**config.mk**
```make
export PLATFORM = asap7
export DESIGN_NAME = instruction_sequencer_flat
export DESIGN_NICKNAME = d
export VERILOG_FILES = /design/src/rtl/instruction_sequencer_if.sv /design/src/rtl/instruction_sequencer.sv /design/src/flat_wrapper.sv
export SDC_FILE = /design/constraint.sdc
export NUM_CORES = 1
export LEC_CHECK = 0
export BUFFER_PORTS_ARGS = -buffer_cell BUFx2_ASAP7_75t_R
export CAP_MARGIN = 20
export CORE_UTILIZATION = 40
export CORNER = WC
export CTS_CLUSTER_DIAMETER = 5
export CTS_CLUSTER_SIZE = 24
export DETAILED_ROUTE_END_ITERATION = 10
export HOLD_SLACK_MARGIN = 10.0
export PLACE_DENSITY = 0.7
export SETUP_SLACK_MARGIN = 5.0
export SYNTH_ARGS = -nofsm -noshare
export SYNTH_HDL_FRONTEND = slang
export SYNTH_SLANG_ARGS = --single-unit
```
**constraint.sdc**
```tcl
# times in ps, capacitances in fF
create_clock -name CLKin -period 390 [get_ports CLKin]
set_input_delay 39 -clock CLKin [delete_from_list [all_inputs] [get_ports CLKin]]
set_output_delay 39 -clock CLKin [all_outputs]
set_load 1 [all_outputs]
```
**src/rtl/instruction_sequencer_if.sv**
```systemverilog
// Program-memory bus between the instruction sequencer (master) and program memory (slave).
interface instruction_sequencer_if #(
  parameter int PC_WIDTH = 4
);
  logic [PC_WIDTH-1:0] pc_addr;
  logic                mem_req;
  logic [7:0]          instr_data;

  modport master (output pc_addr, mem_req, input instr_data);
  modport slave  (input pc_addr, mem_req, output instr_data);
endinterface

```
**src/rtl/instruction_sequencer.sv**
```systemverilog
// Four-phase fetch/decode/execute/writeback sequencer over a small program memory.
// All control outputs are registered and are loaded with the value for the state being entered.
module instruction_sequencer #(
  parameter int PC_WIDTH  = 4,
  parameter int PROG_LAST = 15
) (
  input  logic                        CLKin,
  input  logic                        reset,
  input  logic                        start,
  input  logic                        halt_req,
  instruction_sequencer_if.master     mem,
  output logic [3:0]                  opcode_out,
  output logic [3:0]                  operand_out,
  output logic                        exec_en,
  output logic                        busy,
  output logic                        done
);
  typedef enum logic [2:0] {
    S_IDLE, S_FETCH, S_DECODE, S_EXECUTE, S_WRITEBACK, S_DONE
  } state_t;

  localparam logic [PC_WIDTH-1:0] LAST = PROG_LAST[PC_WIDTH-1:0];

  state_t              state;
  logic [PC_WIDTH-1:0] pc;
  logic [7:0]          ir;
  logic                mem_req;

  assign mem.pc_addr = pc;
  assign mem.mem_req = mem_req;
  assign opcode_out  = ir[7:4];
  assign operand_out = ir[3:0];

  always_ff @(posedge CLKin) begin
    if (!reset) begin
      state   <= S_IDLE;
      pc      <= '0;
      ir      <= '0;
      mem_req <= 1'b0;
      exec_en <= 1'b0;
      busy    <= 1'b0;
      done    <= 1'b0;
    end else begin
      mem_req <= 1'b0;
      exec_en <= 1'b0;
      case (state)
        S_IDLE: if (start) begin
          state   <= S_FETCH;
          mem_req <= 1'b1;
          busy    <= 1'b1;
        end
        S_FETCH: state <= S_DECODE;
        S_DECODE: begin
          ir      <= mem.instr_data;
          state   <= S_EXECUTE;
          exec_en <= 1'b1;
        end
        S_EXECUTE: state <= S_WRITEBACK;
        S_WRITEBACK: begin
          // Last-address check wins over a pause so the program always terminates in DONE.
          if (pc == LAST) begin
            state <= S_DONE;
            busy  <= 1'b0;
            done  <= 1'b1;
          end else begin
            pc <= pc + 1'b1;
            if (halt_req) begin
              state <= S_IDLE;
              busy  <= 1'b0;
            end else begin
              state   <= S_FETCH;
              mem_req <= 1'b1;
            end
          end
        end
        S_DONE: if (start) begin
          pc      <= '0;
          state   <= S_FETCH;
          mem_req <= 1'b1;
          busy    <= 1'b1;
          done    <= 1'b0;
        end
        default: begin
          state <= S_IDLE;
          busy  <= 1'b0;
          done  <= 1'b0;
        end
      endcase
    end
  end
endmodule

```
**src/flat_wrapper.sv**
```systemverilog
// flat-port wrapper written by rule: the top's interface ports become plain ports
module instruction_sequencer_flat 
#(
  parameter int PC_WIDTH  = 4,
  parameter int PROG_LAST = 15
)
  (CLKin, reset, start, halt_req, opcode_out, operand_out, exec_en, busy, done, mem_pc_addr, mem_mem_req, mem_instr_data);
  instruction_sequencer_if #(.PC_WIDTH(PC_WIDTH)) mem_i ();
  input  logic CLKin;
  input  logic reset;
  input  logic start;
  input  logic halt_req;
  output logic [3:0] opcode_out;
  output logic [3:0] operand_out;
  output logic exec_en;
  output logic busy;
  output logic done;
  output wire logic [$bits(mem_i.pc_addr)-1:0] mem_pc_addr;
  output wire logic [$bits(mem_i.mem_req)-1:0] mem_mem_req;
  input wire logic [$bits(mem_i.instr_data)-1:0] mem_instr_data;
  assign mem_pc_addr = mem_i.pc_addr;
  assign mem_mem_req = mem_i.mem_req;
  assign mem_i.instr_data = mem_instr_data;
  instruction_sequencer #(.PC_WIDTH(PC_WIDTH), .PROG_LAST(PROG_LAST)) u_core (.CLKin(CLKin), .reset(reset), .start(start), .halt_req(halt_req), .mem(mem_i), .opcode_out(opcode_out), .operand_out(operand_out), .exec_en(exec_en), .busy(busy), .done(done));
endmodule
```
==> reports/results.ini, run 1 <==
[place]
portBuffers=27
dpl.hpwl_um=185
place_inst=177
routabilityCongestion=0.494
placed_area_sq_um=16.4
place_ws_ps=49.4

[final_layout]
syn2layout_area_growth_pct=15.6
fill_cells=190
drive_above_1_share_pct=46.2
antenna-diode-count=0
nNetsFinal=158
final_common_cell=BUFx2
final_cell_count_no_fill=189
final_cell_mix=BUFx2 (42), DFFHQNx1 (19), INVx1 (18), OA211x2 (13), NAND2x1 (10)
postLayoutCellArea_sq_um=17.4

[timing]
min_period_ps=346
finalHoldViolCount=0
slew_headroom_pct=35.4
tightest_slew_ps=207
rsz0062_at_grt=no
fin_ws_ps=44.0
drv_slew=0
fin_setup_tns_ps=0
final-setup-viol-count=0
fin_crit_sh_pct=88.7
fin_skew_ps=5.57
max_freq_mhz=2890
hold_ws_ps=18.6

[floorplan]
die_w_um=8.14
pin_count=28
die_area_sq_um=66.2
start_util_pct=41.6
row_count=22
die_h_um=8.14
core-area_sq_um=36.2

[logic_synthesis]
ys_seq_elements=19
synth_warnings=1
netlist_area_sq_um=15.1
synth_largest_area_cell=DFFHQNx1
syn-num-nets=131
synthTopCellsByArea=DFFHQNx1 (37%), OA211x2 (10%), BUFx6f (9.7%)
synth.distinct_cells=27
yosysTopAreaCellShare_pct=36.8
synth_seq_area_share_pct=36.8
postSynthCellCount=119
avgSynthCellArea_sq_um=0.127

[route]
drc=0
drtIter0Drc=7
first_pass_iters=2
drtAntennaViolNets=0
drt-wirelength-per-cell_um=1.34
viasPerCell=5.68
vias=1074
routed_wl_um=254

[power]
p_leak_nw=219
power.density_nw_per_um2=6230
vdd_drop_max_mv=1.84

[grt]
grt-ovfl-total=0
grt_max_degree=18
grt_pass1_wl_um=427
grt_pass1_vias=1011
grt_usage_pct=4.92

[clock_network]
clk_pin_slew_ps=53
tritoncts=built
htreeDepth=1
cts_setup_buffers=0
root_buffer=BUFx2
post_cts_resized=0
cts_buffers=3
clk_latency_ps=69
clock-sinks=19
cts.path.max_buffers=2

[worst_setup_path]
path_class=reg -> reg
r2r_start=u_core.mem.pc_addr[2]
cp-end-kind=register
timing.rr.end=u_core.mem.pc_addr[1]
ff2ff_path_depth=4
cp_max_fo=7
worst-endpoint-arrival_ps=393
startpoint_type=register
required_ps=437
r2r_setup_slack_ps=44

[min_path]
min_to=u_core.state[1]
hold_path_class=in -> reg
hold_path_depth=2
min_from=reset

[flow_run]
cap_violations=0

[status]
status=completed

## synth_stat cells, drive strengths merged
cell type	instances
AOI21	2
AO221	1
NAND2	10
OA211	13
AO21	3
AND4	3
BUF	17
AO32	2
INV	21
AND2	3
NOR2	6
OR4	3
DFFHQN	19
OR2	1
XOR2	1
AND3	1
OR3	7
AND5	1
OAI21	2
OA21	2
AOI211	1
## flip-flops by register name (all words and copies together), names as in the netlist
signal,count
u_core.mem.pc_addr,4
u_core.busy,1
u_core.ir,8
u_core.exec_en,1
u_core.mem.mem_req,1
u_core.done,1
u_core.state,3
## routing by layer
| metal | wire length, um | vias up | global-route usage (%) | part of all wire, % |
|---|---|---|---|---|
| M6 | 0 | 0 | 0 | 0 |
| M1 | - | 439 | - | - |
| M2 | 103 | 556 | 10.9 | 41 |
| M7 | 0 | - | 0 | 0 |
| M3 | 112 | 69 | 8.92 | 44 |
| M4 | 29 | 10 | 2.66 | 11 |
| M5 | 8 | 0 | 1.75 | 3.1 |
## cells by family after synthesis
group	synth area share [%]
flops	36.8
buf+inv	21.1
compound gates	19.9
simple gates	21.2
xor+xnor	1.06
## timing repair
| item | in CTS | in global routing |
|---|---|---|
| endpoints found under the hold margin | 7 | 1 |
| endpoints found under the setup margin | 0 | 0 |
| hold buffers | 7 | 1 |
## critical path, stage by stage (launching register included)
cell	delay [ps]
DFFHQNx1	110
OR4x2	97
AND5x1	50
OR3x1	49
AOI21x1	18
## worst max path at each step
stage	from	end	cells past startpoint
2_1_floorplan	u_core.mem.pc_addr[0]	u_core.mem.pc_addr[1]	4
3_3_place_gp	u_core.mem.pc_addr[2]	u_core.mem.pc_addr[1]	4
3_5_place_dp	u_core.state[2]	u_core.ir[5]	4
4_1_cts	u_core.state[0]	u_core.ir[2]	4
5_1_grt	u_core.state[2]	u_core.ir[4]	4
6_report	u_core.mem.pc_addr[2]	u_core.mem.pc_addr[1]	4
## power by group
group	leakage [nW]	internal, W	switching [W]
registers	50.1	0.0000515	0.00000259
clock network	7.07	0.0000146	0.0000145
logic	162	0.0000138	0.0000114
## final cells by class
type / instances / area [sq um] / share of cell area (%)
multi-input combinational: 62 / 6.36 / 36.5
clock buffer: 4 / 0.423 / 2.43
tap: 44 / 1.28 / 7.36
sequential: 19 / 5.54 / 31.8
inverter: 21 / 0.977 / 5.61
timing repair buffer: 39 / 2.84 / 16.3
## per-stage QoR
step	power, W	util, %
floorplan	0.0000826	-
global placement	0.0000802	45.3
detailed placement	0.0000806	45.3
CTS	0.000109	47.9
global route	0.000112	48.1
finish	0.000109	48.1
Power figures use the tool's default switching activity.
==> run 2: changes to the inputs <==
--- a/config.mk
+++ b/config.mk
@@ -13,8 +13,9 @@
 export CTS_CLUSTER_SIZE = 24
 export DETAILED_ROUTE_END_ITERATION = 10
 export HOLD_SLACK_MARGIN = 10.0
+export MAX_ROUTING_LAYER = M5
 export PLACE_DENSITY = 0.7
-export SETUP_SLACK_MARGIN = 5.0
+export SETUP_SLACK_MARGIN = 20.0
 export SYNTH_ARGS = -nofsm -noshare
 export SYNTH_HDL_FRONTEND = slang
 export SYNTH_SLANG_ARGS = --single-unit
==> reports/results.ini, run 2 (synthesis results as in run 1) <==
[grt]
grt_usage_pct=6.05  ; +1.1 points
grt_max_degree=18  ; unchanged
grt_pass1_wl_um=407  ; -4.7%
grt_pass1_vias=944  ; -6.6%
grt-ovfl-total=0  ; unchanged

[route]
vias=1045  ; -2.7%
drc=0  ; unchanged
drtAntennaViolNets=0  ; unchanged
routed_wl_um=242  ; -4.7%
first_pass_iters=2  ; unchanged
wl_m2_um=104  ; +0.97%
drtIter0Drc=22  ; +15
route.m4.wl_um=23  ; -21%
m3_length_um=103  ; -8.0%
viasPerCell=5.53  ; -2.7%
drt-wirelength-per-cell_um=1.28  ; -4.7%

[worst_setup_path]
worst-path-buf-inv=1  ; +1
worst-endpoint-arrival_ps=397  ; +4 ps
cp_max_fo=17  ; +10
cp-end-kind=register
cp_top_family=simple AND/OR/NAND/NOR gates
r2r_setup_slack_ps=41  ; -3 ps
path_class=reg -> reg
path_cells=INVx2 -> OR3x1 -> NAND2x1 -> OA211x2
crit_end=u_core.ir[1]
ff2ff_path_depth=4  ; unchanged
crit_cells=4  ; unchanged
critical_path.startpoint=u_core.state[2]
required_ps=438  ; about the same
timing.rr.end=u_core.ir[1]
startpoint_type=register
slowest_stage=OR3x1
cp_slowest_stage_delay_ps=117  ; +7 ps
r2r_start=u_core.state[2]

[floorplan]
start_util_pct=41.6  ; unchanged
die_area_sq_um=66.2  ; unchanged
die_h_um=8.14  ; unchanged
row_count=22  ; unchanged
pin_count=28  ; unchanged
core-area_sq_um=36.2  ; unchanged
die_w_um=8.14  ; unchanged

[timing]
finalHoldViolCount=0  ; unchanged
slew_headroom_pct=34.7  ; -0.70 points
fin_setup_tns_ps=0  ; unchanged
min_period_ps=349  ; +3.35 ps
final-setup-viol-count=0  ; unchanged
fin_ws_ps=40.6  ; -3.35 ps
fin_crit_sh_pct=89.6  ; +0.86 points
rsz0062_at_grt=no
tightest_slew_ps=209  ; +2.25 ps
max_freq_mhz=2860  ; -0.96%
drv_slew=0  ; unchanged
fin_skew_ps=5.47  ; -0.101 ps

[min_path]
hold_path_class=in -> reg

[final_layout]
syn2layout_area_growth_pct=15.6  ; unchanged
largest_reg_flops=8  ; unchanged
top_register=u_core.ir
final_common_cell=BUFx2
drive_above_1_share_pct=46.2  ; unchanged
nNetsFinal=158  ; unchanged
final_cell_mix=BUFx2 (42), DFFHQNx1 (19), INVx1 (18), OA211x2 (13), NAND2x1 (10)
antenna-diode-count=0  ; unchanged

[clock_network]
root_buffer=BUFx2
tritoncts=built
htreeDepth=1  ; unchanged
clk_pin_slew_ps=52  ; about the same
cts.path.max_buffers=2  ; unchanged
post_cts_resized=0  ; unchanged
clk_latency_ps=68  ; about the same
clock-sinks=19  ; unchanged
cts_buffers=3  ; unchanged
cts_setup_buffers=0  ; unchanged

[power]
vdd_drop_max_mv=1.77  ; -3.9%
power.density_nw_per_um2=6210  ; -0.34%
p_leak_nw=219  ; unchanged

[place]
portBuffers=27  ; unchanged
routabilityCongestion=0.547  ; +11%
dpl.hpwl_um=179  ; -3.2%
place_ws_ps=48.8  ; -0.564 ps

[flow_run]
cap_violations=0  ; unchanged

[status]
status=completed

==> run 2: cell counts in the layout (fill, tap and decap cells not counted) <==
Identical to the previous run, type by type.
==> run 2: layer usage <==
metal / track usage [%] / part of all wire (%) / up-vias
M4: 1.86 / 9.5 / 15
M2: 11.3 / 43 / 518
M3: 8.25 / 43 / 73
M6: - / 0 / 0
M5: 1.30 / 3.7 / 0
M7: - / 0 / -
M1: - / - / 439
==> run 2: worst min-delay path by stage <==
| stage | start | endpoint | slack [ps] | depth (start not counted) |
|---|---|---|---|---|
| 3_5_place_dp | mem_instr_data[4] | u_core.ir[4] | 96 | 2 |
| 6_report | reset | u_core.state[1] | 18 | 2 |
| 5_1_grt | reset | u_core.state[1] | 16 | 2 |
| 4_1_cts | mem_instr_data[3] | u_core.ir[3] | 10 | 2 |
| 3_3_place_gp | u_core.mem.pc_addr[3] | u_core.mem.pc_addr[3] | 94 | 1 |
| 2_1_floorplan | reset | u_core.mem.pc_addr[1] | 67 | 2 |
==> run 2: final cells by class <==
type	count	area (sq um)
repair buffers	39	2.84
fillers	175	18.8
flip-flops and latches	19	5.54
inverters	21	0.977
clock buffers	4	0.423
multi-input cells	62	6.36
well taps	44	1.28
==> run 2: worst register-to-register path, delay by kind of cell (launching register included) <==
kind | cells | stage delay [ps]
flops | 1 | 95
compound gates | 1 | 45
buf+inv | 1 | 30
simple gates | 2 | 158
==> run 2: power breakdown <==
part	total [W]	leakage (nW)	switching (W)	internal, W
Clock	0.0000288	7.07	0.0000142	0.0000146
Sequential	0.0000540	50.1	0.00000249	0.0000515
Combinational	0.0000254	162	0.0000115	0.0000138
Total	0.000108	219	0.0000282	0.0000799
==> run 2: through the flow <==
| step | cell area [sq um] | util (%) | hold slack [ps] | power [W] | instances |
|---|---|---|---|---|---|
| after global routing | 17.4 | 48.1 | 16.1 | 0.000112 | 189 |
| after global placement | 16.4 | 45.3 | 93.7 | 0.0000802 | 177 |
| after detailed placement | 16.4 | 45.3 | 95.5 | 0.0000805 | 177 |
| after CTS | 16.8 | 46.5 | 10.2 | 0.000108 | 181 |
| final | 17.4 | 48.1 | 18.1 | 0.000108 | 189 |
| after floorplan | 15.1 | - | 67.4 | 0.0000826 | 119 |
==> run 2: what timing repair did <==
action	CTS	global route
hold buffers	0	8
hold endpoints to repair	0	8
endpoints found under the setup margin	0	0
==> run 3: changes to the inputs <==
--- a/config.mk
+++ b/config.mk
@@ -9,12 +9,13 @@
 export CAP_MARGIN = 20
 export CORE_UTILIZATION = 40
 export CORNER = WC
+export CTS_BUF_LIST = BUFx2_ASAP7_75t_R BUFx4_ASAP7_75t_R BUFx8_ASAP7_75t_R
 export CTS_CLUSTER_DIAMETER = 5
 export CTS_CLUSTER_SIZE = 24
 export DETAILED_ROUTE_END_ITERATION = 10
 export HOLD_SLACK_MARGIN = 10.0
 export MAX_ROUTING_LAYER = M5
-export PLACE_DENSITY = 0.7
+export PLACE_DENSITY = 0.65
 export SETUP_SLACK_MARGIN = 20.0
 export SYNTH_ARGS = -nofsm -noshare
 export SYNTH_HDL_FRONTEND = slang
==> reports/results.ini, run 3 (synthesis results as in run 1) <==
[final_layout]
multi_input_area_sq_um=6.36  ; unchanged
final_cell_mix=BUFx2 (37), DFFHQNx1 (19), INVx1 (18), OA211x2 (13), NAND2x1 (10)
nNetsFinal=152  ; -3.8%
final_common_cell=BUFx2
antenna-diode-count=0  ; unchanged
seq_area_sq_um=5.54  ; unchanged
syn2layout_area_growth_pct=11.8
drive_above_1_share_pct=43.9  ; -2.3 points
top_register=u_core.ir
fill_cells=198  ; +13%
largest_reg_flops=8  ; unchanged
fin_util_pct=46.5  ; -1.6 points

[grt]
grt-ovfl-total=0  ; unchanged
grt_usage_pct=6.36  ; +0.32 points
grt_pass1_wl_um=424  ; +4.2%
grt_max_degree=18  ; unchanged
grt_pass1_vias=977  ; +3.5%

[flow_run]
cap_violations=0  ; unchanged

[worst_setup_path]
path_cells=INVx2 -> OR3x1 -> NAND2x1 -> OA211x2
path_class=reg -> reg
required_ps=437  ; about the same
cp-end-kind=register
ff2ff_path_depth=4  ; unchanged
startpoint_type=register
slowest_stage=OR3x1
r2r_setup_slack_ps=42  ; about the same
worst-endpoint-arrival_ps=395  ; -2 ps
cp_slowest_stage_delay_ps=117  ; about the same
cp_max_fo=17  ; unchanged

[power]
power.density_nw_per_um2=5970  ; -3.8%
p_leak_nw=210  ; -4.1%
p_total_w=0.000101  ; -7.0%
vdd_drop_max_mv=1.62  ; -8.4%

[place]
portBuffers=27  ; unchanged
dpl.hpwl_um=186  ; +3.9%
routabilityCongestion=0.540  ; -1.3%

[floorplan]
pin_count=28  ; unchanged
core-area_sq_um=36.2  ; unchanged
start_util_pct=41.6  ; unchanged
die_w_um=8.14  ; unchanged
die_h_um=8.14  ; unchanged
die_area_sq_um=66.2  ; unchanged
row_count=22  ; unchanged

[clock_network]
cts_buffers=3  ; unchanged
clk_pin_slew_ps=51  ; about the same
cts.path.max_buffers=2  ; unchanged
htreeDepth=1  ; unchanged
tritoncts=built
root_buffer=BUFx2
post_cts_resized=0  ; unchanged
clk_latency_ps=68  ; about the same
clock-sinks=19  ; unchanged

[timing]
finalHoldViolCount=0  ; unchanged
rsz0062_at_grt=no
fin_setup_tns_ps=0  ; unchanged
min_period_ps=348  ; -1.04 ps
max_freq_mhz=2870  ; +0.30%
final-setup-viol-count=0  ; unchanged
fin_skew_ps=5.95  ; +0.478 ps
fin_crit_sh_pct=89.3  ; -0.27 points
tightest_slew_ps=211  ; +2.55 ps
drv_slew=0  ; unchanged
slew_headroom_pct=33.9  ; -0.80 points

[status]
status=completed

[route]
viasPerCell=5.55  ; +0.41%
drtAntennaViolNets=0  ; unchanged
first_pass_iters=2  ; unchanged
drtIter0Drc=27  ; +23%
routed_wl_um=246  ; +1.7%
drt-wirelength-per-cell_um=1.34  ; +5.0%
vias=1016  ; -2.8%
drc=0  ; unchanged

[min_path]
hold_path_depth=2  ; unchanged
hold_path_class=in -> reg

## run 3: per-layer routing
metal	GRT usage [%]	vias up	wire length, um
M7	-	-	0
M6	-	0	0
M5	1.88	0	7
M4	2.23	9	24
M3	8.78	55	107
M2	11.1	525	106
M1	-	427	-
## run 3: repair_timing
item,4_1_cts,5_1_grt
hold endpoints to repair,0,2
hold buffers,0,2
setup buffers,0,0
## run 3: path summary, 6_finish.rpt
check | to | start
worst min register to register | u_core.mem.pc_addr[3] | u_core.mem.pc_addr[3]
worst max register to register | u_core.ir[2] | u_core.state[2]
worst max-delay path | u_core.ir[2] | u_core.state[2]
worst min-delay path | u_core.ir[0] | mem_instr_data[0]
## run 3: cell type report
type | count | area share (%)
clock buffers | 4 | 1.73
flip-flops and latches | 19 | 32.9
inverters | 21 | 5.80
well taps | 44 | 7.61
multi-input cells | 62 | 37.7
repair buffers | 33 | 14.3
## run 3: power breakdown
group          internal, W  switching [W]  total [W]
Combinational    0.0000132      0.0000113  0.0000247
Clock           0.00000814      0.0000138  0.0000219
Sequential       0.0000515     0.00000254  0.0000541
## run 3: metrics by stage
| stage | cells | worst slack (ps) | hold WS, ps | area [sq um] |
|---|---|---|---|---|
| detailed placement | 177 | 48.9 | 93.1 | 16.4 |
| finish | 183 | 41.7 | 14.1 | 16.9 |
| global route | 183 | 29.2 | 10.0 | 16.9 |
| floorplan | 119 | 57.9 | 67.4 | 15.1 |
| CTS | 181 | 41.0 | 12.4 | 16.7 |
| global placement | 177 | 54.8 | 93.6 | 16.4 |
## run 3: critical path, delay by kind of cell, from the launching register on
family / cells / cell delay [ps]
AO/OA/AOI/OAI: 1 / 46
buffers and inverters: 1 / 30
flip-flops: 1 / 95
AND/OR/NAND/NOR: 2 / 155
